`src/rtl/regfile_write_arbiter.sv`:
```
// regfile_write_arbiter: shares the bank write port between write-back and the MDU, with an MDU pending scoreboard.
// Define ARB_STARVE_GUARD_EN to compile in the starvation counter and one-cycle STALL state.
module regfile_write_arbiter #(
  parameter int DATA_W       = 32,
  parameter int STARVE_LIMIT = 4
) (
  input  logic              clk,
  input  logic              rst_n,
  input  logic              wb_valid,
  input  logic [4:0]        wb_rd,
  input  logic [DATA_W-1:0] wb_data,
  input  logic              mdu_valid,
  input  logic [4:0]        mdu_rd,
  input  logic [DATA_W-1:0] mdu_data,
  output logic              mdu_ready,
  input  logic              mdu_issue,
  input  logic [4:0]        mdu_issue_rd,
  input  logic [4:0]        ra,
  input  logic [4:0]        rb,
  output logic              hazard,
  output logic              stall,
  output logic              reg_write,
  output logic [4:0]        rw,
  output logic [DATA_W-1:0] busw
);
  logic              wb_grant, wr_en;
  logic [4:0]        wr_rd;
  logic [DATA_W-1:0] wr_data;
  logic [31:0]       pending_q, pending_d;
  logic              reg_write_q;
  logic [4:0]        rw_q;
  logic [DATA_W-1:0] busw_q;
`ifdef ARB_STARVE_GUARD_EN
  typedef enum logic {NORMAL, STALL} state_e;
  state_e     state_q, state_d;
  logic [3:0] starve_q, starve_d;
  always_comb begin
    wb_grant  = (state_q == NORMAL) & wb_valid;
    mdu_ready = (state_q == STALL) ? mdu_valid : mdu_valid & ~wb_valid;
    starve_d  = (mdu_valid & ~mdu_ready) ?
                ((starve_q == 4'(STARVE_LIMIT)) ? starve_q : starve_q + 4'd1) : 4'd0;
    state_d   = (state_q == NORMAL && mdu_valid && !mdu_ready &&
                 starve_q == 4'(STARVE_LIMIT - 1)) ? STALL : NORMAL;
  end
  assign stall = (state_q == STALL);
  always_ff @(posedge clk or negedge rst_n) begin
    if (!rst_n) begin
      state_q  <= NORMAL;
      starve_q <= 4'd0;
    end else begin
      state_q  <= state_d;
      starve_q <= starve_d;
    end
  end
`else
  assign wb_grant  = wb_valid;
  assign mdu_ready = mdu_valid & ~wb_valid;
  assign stall     = 1'b0;
`endif
  // r0 requests are consumed but never strobed, so rw/busw keep their last value
  always_comb begin
    wr_rd     = wb_grant ? wb_rd : mdu_rd;
    wr_data   = wb_grant ? wb_data : mdu_data;
    wr_en     = (wb_grant | mdu_ready) & (|wr_rd);
    pending_d = ((pending_q & ~(mdu_ready ? 32'd1 << mdu_rd : 32'd0)) |
                 (mdu_issue ? 32'd1 << mdu_issue_rd : 32'd0)) & ~32'd1;
  end
  assign hazard = ((|ra) & pending_q[ra]) | ((|rb) & pending_q[rb]);
  always_ff @(posedge clk or negedge rst_n) begin
    if (!rst_n) begin
      reg_write_q <= 1'b0;
      rw_q        <= 5'd0;
      busw_q      <= '0;
      pending_q   <= 32'd0;
    end else begin
      reg_write_q <= wr_en;
      pending_q   <= pending_d;
      if (wr_en) begin
        rw_q   <= wr_rd;
        busw_q <= wr_data;
      end
    end
  end
  assign reg_write = reg_write_q;
  assign rw        = rw_q;
  assign busw      = busw_q;
endmodule

```
`config.mk`:
```
export PLATFORM = ihp-sg13g2
export DESIGN_NAME = regfile_write_arbiter
export DESIGN_NICKNAME = d
export VERILOG_FILES = /design/src/rtl/regfile_write_arbiter.sv
export SDC_FILE = /design/constraint.sdc
export NUM_CORES = 1
export LEC_CHECK = 0
export BUFFER_PORTS_ARGS = -buffer_cell sg13g2_buf_1
export CAP_MARGIN = 20
export CORE_MARGIN = 20
export CORE_UTILIZATION = 58
export DETAILED_ROUTE_END_ITERATION = 8
export GPL_TIMING_DRIVEN = 0
export PLACE_DENSITY = 0.94
export REMOVE_ABC_BUFFERS = 1
export SLEW_MARGIN = 20
export SYNTH_ARGS = -nofsm -noshare
export SYNTH_HDL_FRONTEND = slang
export SYNTH_SLANG_ARGS = --single-unit
```
`constraint.sdc`:
```
create_clock -name clk -period 1.7 [get_ports clk]
set_input_delay 0.255 -clock clk [delete_from_list [all_inputs] [get_ports clk]]
set_output_delay 0.255 -clock clk [all_outputs]
set_load 0.03 [all_outputs]
```
After elaboration in Yosys (flattened, before gate mapping) --
Index checks and enable logic that the tools add are counted.
Word-level totals: bits in registers 69, input port bits 94, output and inout bits 41, word-level logic and storage cells 29
Cells by class: $lt $le $gt $ge 2, shift operators 2, multiplexer cells 8, bitwise operators 10, reductions and logical operators 3
Operators by type and width (number):
- 32-bit 2-to-1 mux | 3
- 1-bit by 5-bit left shift with 32-bit output, first input constant | 2
- 32-bit AND | 1
- 32-bit inverter | 1
- 32-bit bitwise OR | 1
- 5-bit OR reduction | 3
- 5-bit by 6-bit less-than comparator with 1-bit output, second input constant | 2
- 1-bit binary-select mux with 5-bit select | 2
- 5-bit 2-to-1 mux | 1
- 1-bit AND | 4
- 1-bit 2-to-1 mux | 2
- 1-bit bitwise OR | 2
- 1-bit inverter | 1

Depth between registers and ports, before layout --
Gate-level depths: netlist of the first run.
depth in word-level cells 6, mapped depth 10, gate-level depth less buffers 5

Worst setup path after synthesis of the first run --
No wires, ideal clock.
path kind input to output, start point in rb[0], end point out hazard, arrival 1.061 ns, required time 1.445 ns, slack 0.384 ns, cell stages on the path 7, buffers on the path 2, cell sequence buf_4 -> buf_8 -> mux2_1 -> o21ai_1 -> nor3_1 -> nor4_1 -> nand2_1
Between the ends: cells in the longest elaborated chain, start to end 4, elaborated cells on any way between the ends 5, classes of those cells mux (2); bitwise (2); reduce/logical (1)
RTL lines:
- from (decl) | RTL line 19 | input logic [4:0] rb,
- 1-bit binary-select mux with 5-bit select | RTL line 68 | assign hazard = ((|ra) & pending_q[ra]) | ((|rb) & pending_q[rb]);
- 1-bit 2-to-1 mux (implied by the code) | RTL line 68
- 1-bit AND (*) | RTL line 68
- 1-bit bitwise OR (*) | RTL line 68
- to (decl) | RTL line 20 | output logic hazard,
Mark *: on every way between the ends. The rest lies on a longest branch, timed or not. The select of a mux whose other input is x is not followed.

Worst setup path after layout of the first run --
Ends and elaborated chain as after synthesis.

==> summary.txt, run 1 <==
Cts bufs inserted - 17
Final WS setup - 151 ps
RSZ-0062 raised after global routing - false
CTS Buffer Depth - 2
Die Area - 0.0236 sq mm
WHS - 140 ps
Fillcell total - 534
Cells after Synth - 435
PwrDens - 530 mW/mm^2
Sequential fraction of the synthesis area - 0.452
Cell repeated most along the worst path - nor4_2
Slew Viols, Final - 0
Routed len/inst - 28.9 microns
PortBufs - 133
Area Growth Syn to Fin - 15.8%
Worst Path Required - 1440 ps
Yosys warnings - 1
Mapped Area - 0.00749 sq mm
Worst setup EP type - output pin
Gpl congestion - 0.625
Worst-Margin Slew - 246 ps
Clock Sinks - 69
Worst path slowest cell - a221oi_1
Status - complete, but fails checks
H-tree depth - 4
CP peak stage delay - 220 ps
Metal3 Wirelength - 7830 microns
Crit-path leading delay family - buffers and inverters
Vias per cell - 6.41
Critical path peak fanout - 8
WP buf/inv - 3
End of the critical path - hazard
Hold crit path type - primary input to flop
Core Area - 0.0124 sq mm
Std cell rows - 29
Worst-path clk slew - 30 ps
Pwr Total - 4.60 mW
Nets - 686
Leakage - 303 nW
CP cell instances - buf_1 > buf_2 > mux2_1 > a221oi_1 > nor4_2 > nor4_2 > nand2_1 > buf_4
CP startpoint - rb[0]
Clk root buf - buf_4
Detail Placement HPWL - 14,300 microns
Final core occ - 0.698
Ant diodes - 0
Total track usage - 0.100
Fmax - 646 MHz
Clock latency on the worst-skew pair - 330 ps
R2R Path End - pending_q[31]
Register-to-Register Path Depth - 2
Initial antenna violation count - 0
Clock skew - 0 ps
Peak VDD IR - 0.00632 V
Area occupied by multi-input gates - 0.00352 sq mm
DRT Wirelength - 17,400 microns
Register area - 0.00338 sq mm
CP Class - primary input to output pin
Yosys reg bits - 69
Die width - 154 microns
DRC - 0
Synth unique cells - 29
Slew HR - 0.902
Reg-to-reg startpoint - pending_q[31]
Final critical-path required period - 1550 ps
Final Hold Fails - 0
Share of cells above drive strength 1 - 0.143
Initial Util - 0.603
Final TNS setup - 0 ps
Most common cell after layout, fill and taps aside - buf_1
Global route total overflow - 0
Avg Inst Size Synth - 17.2 sq um
N_taps - 0
Place WS - -77.6 ps
Vias in the first global route - 3,815
Vias post-DR - 3,854
Final critical-path share of the clock period - 0.911
Largest net degree at the start of global routing - 17
Die Y - 154 microns
CP Launch Type - primary input
Critical path depth - 8
# setup viols final - 0
Max-fanout violation count - 1
R2r setup slk - 1220 ps
Wire length on Metal4 - 1170 microns
Critical Path AT - 1290 ps
IO Count - 135
First-pass GRT wire length - 26,200 microns
First DRT Iteration DRCs - 278
CTS tree - done
Failing checks - max-fanout violations
Post-route ant nets - 0
Most frequent cells in the layout - 175 x buf_1, 70 x o21ai_1, 69 x dfrbpq_1, 44 x nor2b_1, 40 x a21oi_1
Max Cap Viol - 0
Wl on Metal2 - 8350 microns
DRT Pass-1 Iters - 4
-- state kept, by name, indices dropped and copies added (netlist names) --
name	count
pending_q	31
busw	32
reg_write	1
rw	5
-- worst register-to-register path: stages (launching register included) --
cell and delay (ps):
dfrbpq_1 210, o21ai_1 70, o21ai_1 60
-- cell usage after synthesis --
cell type	number	area share
o21ai_1	70	0.085
dfrbpq_1	69	0.45
nor2b_1	44	0.053
a21oi_1	40	0.048
a21oi_2	32	0.062
nor2_2	30	0.044
nor2_1	21	0.020
buf_1	19	0.018
mux2_1	18	0.044
nand2b_1	17	0.021
nand2_1	10	0.0097
nor4_1	8	0.012
or2_1	7	0.0085
buf_4	6	0.012
buf_8	6	0.019
mux4_1	6	0.031
buf_2	5	0.0061
nor3_1	5	0.0061
buf_16	4	0.024
nand3_1	3	0.0036
nand3b_1	3	0.0051
a221oi_1	2	0.0039
and2_1	2	0.0024
inv_1	2	0.0015
nor2b_2	2	0.0034
a22oi_1	1	0.0014
or3_1	1	0.0017
or4_1	1	0.0019
tielo	1	0.00097
-- report_power, final --
part / switching (mW) / internal (mW)
clock: 0.450 / 0.728
sequential: 0.150 / 2.51
combinational: 0.450 / 0.312
-- layout make-up --
type	instances	area share
multi-input cells	323	0.406
flip-flops and latches	69	0.390
repair buffers	178	0.150
clock buffers	17	0.0452
clock inverters	11	0.00691
inverters	2	0.00126
tie cells	1	0.000837
-- routing by layer --
layer | GRT usage | part of all wire | vias up
Metal5 | 0 | 0.0013 | -
Metal4 | 0.00466 | 0.067 | 4
Metal3 | 0.153 | 0.45 | 209
Metal2 | 0.256 | 0.48 | 1754
Metal1 | - | - | 1887
-- worst min path at each step --
stage                       start             to  slack [ps]  depth (start not counted)
finish                 wb_data[1]        busw[1]         140                          3
global route          wb_data[31]       busw[31]         110                          3
CTS                   wb_data[31]       busw[31]         130                          3
detailed placement       busw[13]       busw[13]         290                          2
global placement            rw[3]          rw[3]         290                          2
floorplan           pending_q[10]  pending_q[10]         280                          2
-- metrics by stage --
stage,std cells,instance area (sq um)
after floorplan,395,6890
after global placement,528,7860
after detailed placement,573,8180
after CTS,601,8640
after global routing,601,8670
final,601,8670
-- timing repair --
action | 4_1_cts | 5_1_grt
endpoints found under the setup margin | 1 | 1
setup buffers | 0 | 0
gates resized for setup | 1 | 5
hold buffers | 0 | 0
pin swaps | 0 | 3
-- kinds of logic (layout without fill, tap and decap cells) --
family | after synthesis | count (layout) | synth area share
simple gates | 154 | 154 | 0.192
buf+inv | 42 | 208 | 0.0807
compound gates | 145 | 145 | 0.201
flops | 69 | 69 | 0.452
mux | 24 | 24 | 0.0742
other cells | 1 | 1 | 0.000969
(Power assumes the default switching activity.)
==> inputs of run 2 (changes only) <==
Settings changed: CELL_PAD_IN_SITES_DETAIL_PLACEMENT from default to 2, CELL_PAD_IN_SITES_GLOBAL_PLACEMENT from default to 2, CORE_UTILIZATION 58 to 37, PLACE_DENSITY 0.94 to 0.93.
==> run 2 against run 1 <==
The flow still finishes with violations (max-fanout violations). Largest power group unchanged. Clock power increased by 72%. Register-to-register slack got worse by 40 ps. Clock-buffer cell count unchanged. Critical endpoint unchanged. Maximum frequency decreased by 3.2%.
==> summary.txt, run 2 (synthesis gave the netlist of run 1 again) <==
Status - complete, but fails checks
Failing checks - max-fanout violations
Worst Path Required - 1440 ps (about the same)
Initial Util - 0.387 (-0.216)
Max Cap Viol - 0 (unchanged)
Peak VDD IR - 0.00924 V (+46%)
GR Util Metal2 - 0.252 (-0.00402)
N_taps - 0 (unchanged)
First-pass GRT wire length - 35,100 microns (+34%)
H-tree depth - 4 (unchanged)
CP Class - primary input to output pin
Final critical-path required period - 1600 ps (+51.9 ps)
Slew HR - 0.886 (-0.0161)
Nets - 686 (unchanged)
Clock skew - 0 ps (unchanged)
First DRT Iteration DRCs - 276 (-0.72%)
Worst-Margin Slew - 287 ps (+40.3 ps)
Most frequent cells in the layout - 166 x buf_1, 70 x o21ai_1, 69 x dfrbpq_1, 44 x nor2b_1, 40 x a21oi_1
Hold-fix buffers at CTS - 0 (unchanged)
Final TNS setup - 0 ps (unchanged)
DRC - 0 (unchanged)
Final Hold Fails - 0 (unchanged)
Final WS setup - 99.5 ps (-51.9 ps)
Die Y - 182 microns (+19%)
Max-fanout violation count - 1 (unchanged)
CTS tree - done
Vias in the first global route - 4,292 (+13%)
Final instance area - 0.00903 sq mm (+4.1%)
Final core occ - 0.467 (-0.231)
Slew Viols, Final - 0 (unchanged)
Metal3 usage - 0.145 (-0.00792)
Die Area - 0.0332 sq mm (+41%)
PortBufs - 133 (unchanged)
Fillcell total - 1,245 (+130%)
Vias post-DR - 3,963 (+2.8%)
Worst setup EP type - output pin
Die width - 182 microns (+19%)
IO Count - 135 (unchanged)
Total track usage - 0.0965 (-0.00351)
PwrDens - 610 mW/mm^2 (+15%)
Routed len/inst - 39.2 microns (+36%)
Share of cells above drive strength 1 - 0.155 (+0.0116)
Initial antenna violation count - 0 (unchanged)
Leakage - 693 nW (+130%)
Largest net degree at the start of global routing - 17 (unchanged)
RSZ-0062 raised after global routing - false
Detail Placement HPWL - 17,300 microns (+21%)
Core Area - 0.0193 sq mm (+56%)
Clk root buf - buf_8
Ant diodes - 0 (unchanged)
Hold crit path type - primary input to flop
Postcts setup bufs - 0 (unchanged)
Most used routing layer - Metal2
Final critical-path share of the clock period - 0.941 (+0.0305)
Gpl congestion - 0.625 (unchanged)
Std cell rows - 36 (+24%)
Global route total overflow - 0 (unchanged)
GR Layer Usage Metal4 - 0.00216 (-0.00250)
DP Area - 0.00818 sq mm (unchanged)
Most common cell after layout, fill and taps aside - buf_1
CTS Buffer Depth - 2 (unchanged)
Fmax - 625 MHz (-3.2%)
Area Growth Syn to Fin - 20.6%
Critical path peak fanout - 8 (unchanged)
Largest register FFs - 32 (unchanged)
DRT Wirelength - 23,500 microns (+36%)
Post-route ant nets - 0 (unchanged)
Vias per cell - 6.59 (+2.8%)
Clock Sinks - 69 (unchanged)
CP Launch Type - primary input
Place WS - -444 ps (-367 ps)
Clock latency on the worst-skew pair - 290 ps (-40 ps)
DRT Pass-1 Iters - 4 (unchanged)
Worst-path clk slew - 30 ps (about the same)
WHS - 195 ps (+55.5 ps)
# setup viols final - 0 (unchanged)
Cts bufs inserted - 17 (unchanged)
Critical Path AT - 1350 ps (+60 ps)
run 2: cell types whose count changed in the layout (fill, tap and decap cells not counted):
cell	before	now
buf_16	0	16
buf_8	16	1
buf_1	175	166
buf_2	2	10
nor4_1	6	8
nor4_2	2	0
run 2: final cells by class:
cell class                      instances  area [sq um]  share of cell area
Multi-Input combinational cell        323          3490               0.387
Sequential cell                        69          3380               0.374
Timing Repair Buffer                  178          1320               0.147
Clock buffer                           17           749              0.0830
Clock inverter                         11          59.9             0.00663
Inverter                                2          10.9             0.00121
Tie cell                                1          7.26            0.000804
run 2: layer usage:
layer | routed length, microns | part of all wire
Metal2 | 12600 | 0.53
Metal3 | 10100 | 0.43
Metal4 | 853 | 0.036
Metal5 | 0 | 0
run 2: per-stage QoR:
step                instances  power (mW)
global route              601        5.71
floorplan                 395        3.13
detailed placement        573        3.45
global placement          528        3.43
CTS                       601        5.52
finish                    601        5.51
run 2: what timing repair did:
action | 4_1_cts | 5_1_grt
pin swaps | 0 | 0
endpoints found under the setup margin | 22 | 29
hold endpoints to repair | 0 | 0
resized for setup | 9 | 5
run 2: path summary, 6_finish.rpt:
path / from / endpoint / slack [ps] / cells past startpoint
setup reg to reg: rw[3] / rw[3] / 1180 / 2
min in group asynchronous: rst_n / busw[20] / 330 / 2
hold reg to reg: rw[0] / rw[0] / 300 / 2
setup / recovery: ra[1] / hazard / 100 / 8
max in group asynchronous: rst_n / busw[18] / 710 / 4
hold / removal: wb_data[0] / busw[0] / 200 / 3
run 2: report_power, final:
part	switching, mW	internal (mW)	total [mW]
logic	0.499	0.312	0.812
clock network	0.609	1.43	2.03
registers	0.152	2.51	2.66
total	1.26	4.25	5.51
run 2: critical path: stages:
cell     delay [ps]
buf_1            70
buf_2           180
mux4_1          270
nor2_1          100
nor4_1           80
nor4_1          160
nand2_1          80
buf_1           140
==> inputs of run 3 (changes only) <==
Settings changed: PLACE_DENSITY 0.93 to default, PLACE_DENSITY_LB_ADDON from default to 0.1.
==> run 3 against run 2 <==
The flow still finishes with violations (max-fanout violations). Register-to-register slack is essentially flat. Combinational power shrank 6.5%. Power shrank 1.4%. Die area is the same. Utilization shrank 0.23 points. Global-route usage shrank 1.3 points.
==> summary.txt, run 3 (synthesis gave the netlist of run 1 again) <==
First DRT Iteration DRCs - 120 (-57%)
Worst path slowest cell - mux2_1
Share of cells above drive strength 1 - 0.139 (-0.0162)
CP cell instances - buf_1 > buf_2 > mux2_1 > a221oi_1 > nor4_1 > nor4_1 > nand2_1 > buf_1
Nets - 684 (-0.29%)
Leakage - 690 nW (-0.46%)
Std cell rows - 36 (unchanged)
Final Hold Fails - 0 (unchanged)
Status - complete, but fails checks
Vias in the first global route - 4,015 (-6.5%)
Largest register FFs - 32 (unchanged)
DRT Pass-1 Iters - 4 (unchanged)
Die Y - 182 microns (unchanged)
Post-Layout Cell Count - 599 (-0.33%)
Initial Util - 0.387 (unchanged)
Worst Path Required - 1440 ps (about the same)
# setup viols final - 0 (unchanged)
H-tree depth - 4 (unchanged)
CTS tree - done
Cts bufs inserted - 17 (unchanged)
Max Cap Viol - 0 (unchanged)
Most frequent cells in the layout - 174 x buf_1, 70 x o21ai_1, 69 x dfrbpq_1, 44 x nor2b_1, 40 x a21oi_1
Hold crit path type - primary input to flop
Post-route ant nets - 0 (unchanged)
Clock latency on the worst-skew pair - 290 ps (about the same)
Largest net degree at the start of global routing - 17 (unchanged)
Worst-path clk slew - 30 ps (about the same)
Postcts setup bufs - 0 (unchanged)
Final critical-path share of the clock period - 0.941 (about the same)
N_taps - 0 (unchanged)
Detail Placement HPWL - 16,800 microns (-3.3%)
Slew HR - 0.870 (-0.0157)
PwrDens - 605 mW/mm^2 (-0.89%)
Worst-Margin Slew - 326 ps (+39.3 ps)
Die Area - 0.0332 sq mm (unchanged)
Area Growth Syn to Fin - 20.0%
Total track usage - 0.0834 (-0.0132)
CTS Buffer Depth - 2 (unchanged)
RSZ-0062 raised after global routing - false
Worst setup EP type - output pin
Pwr Total - 5.43 mW (-1.4%)
Clock Sinks - 69 (unchanged)
CP peak stage delay - 190 ps (-80 ps)
Critical Path AT - 1340 ps (about the same)
Clk root buf - buf_8
Vias per cell - 6.15 (-6.7%)
DRC - 0 (unchanged)
Clock skew - 0 ps (unchanged)
CP Class - primary input to output pin
Routed len/inst - 33.7 microns (-14%)
Vias post-DR - 3,684 (-7.0%)
Max-fanout violation count - 1 (unchanged)
CP Launch Type - primary input
# placed instances - 571 (-0.35%)
Failing checks - max-fanout violations
Initial antenna violation count - 0 (unchanged)
Slew Viols, Final - 0 (unchanged)
Ant diodes - 0 (unchanged)
Critical path peak fanout - 8 (unchanged)
Final critical-path required period - 1600 ps (-0.983 ps)
First-pass GRT wire length - 30,700 microns (-12%)
DRT Wirelength - 20,200 microns (-14%)
Core Area - 0.0193 sq mm (unchanged)
PortBufs - 133 (unchanged)
Global route total overflow - 0 (unchanged)
IO Count - 135 (unchanged)
Gpl congestion - 0.551 (-12%)
Peak VDD IR - 0.0100 V (+8.4%)
Fmax - 625 MHz (about the same)
Die width - 182 microns (unchanged)
Most common cell after layout, fill and taps aside - buf_1
[run 3: cell types whose count changed in the layout (fill, tap and decap cells not counted)]
cell	previous run	this run
buf_1	166	174
buf_2	10	2
buf_4	2	0
[run 3: layer usage]
metal	track usage	wire length, microns	vias to the layer above	part of all wire
Metal1	-	-	1894	-
Metal2	0.216	11300	1744	0.56
Metal3	0.127	8580	41	0.43
Metal4	0.000674	265	5	0.013
Metal5	0	23	-	0.0011
[run 3: final timing paths]
path,to,from,cells past startpoint,slack [ps]
max,hazard,rb[0],8,100
min,busw[0],wb_data[0],3,180
max reg2reg,pending_q[6],pending_q[6],2,1190
min reg2reg,busw[31],busw[31],2,300
max in group asynchronous,pending_q[14],rst_n,5,570
min in group asynchronous,busw[28],rst_n,2,310
[run 3: final cells by class]
type	instances	area, sq um
sequential	69	3380
fill	1258	10400
tie	1	7.26
inverter	2	10.9
clock buffer	17	749
clock inverter	11	59.9
timing repair buffer	176	1280
multi-input combinational	323	3490
[run 3: worst max-delay path: cells and delay by family]
family          cells  cell delay, ps
compound gates      1             190
buf+inv             3             380
simple gates        3             330
mux                 1             190
[run 3: power breakdown]
| group | internal, mW | switching [mW] | total (mW) |
|---|---|---|---|
| combinational | 0.306 | 0.452 | 0.759 |
| sequential | 2.51 | 0.144 | 2.66 |
| clock | 1.43 | 0.594 | 2.02 |
| total | 4.24 | 1.19 | 5.43 |
[run 3: stage by stage]
| step | hold slack (ps) | area, sq um | utilization | worst slack, ps | TNS (ps) |
|---|---|---|---|---|---|
| 5_1_grt | 163 | 8980 | 0.465 | 2.75 | 0 |
| 3_5_place_dp | 293 | 8170 | 0.423 | -165 | -1560 |
| 3_3_place_gp | 291 | 7860 | 0.406 | -4060 | -193710 |
| 2_1_floorplan | 279 | 6890 | - | -2110 | -75770 |
| 4_1_cts | 169 | 8980 | 0.465 | 20.6 | 0 |
| 6_report | 181 | 8980 | 0.465 | 101 | 0 |
[run 3: timing repair]
item,in CTS,in global routing
endpoints found under the hold margin,0,0
endpoints found under the setup margin,1,1
hold buffers,0,0
gates resized for setup,1,1
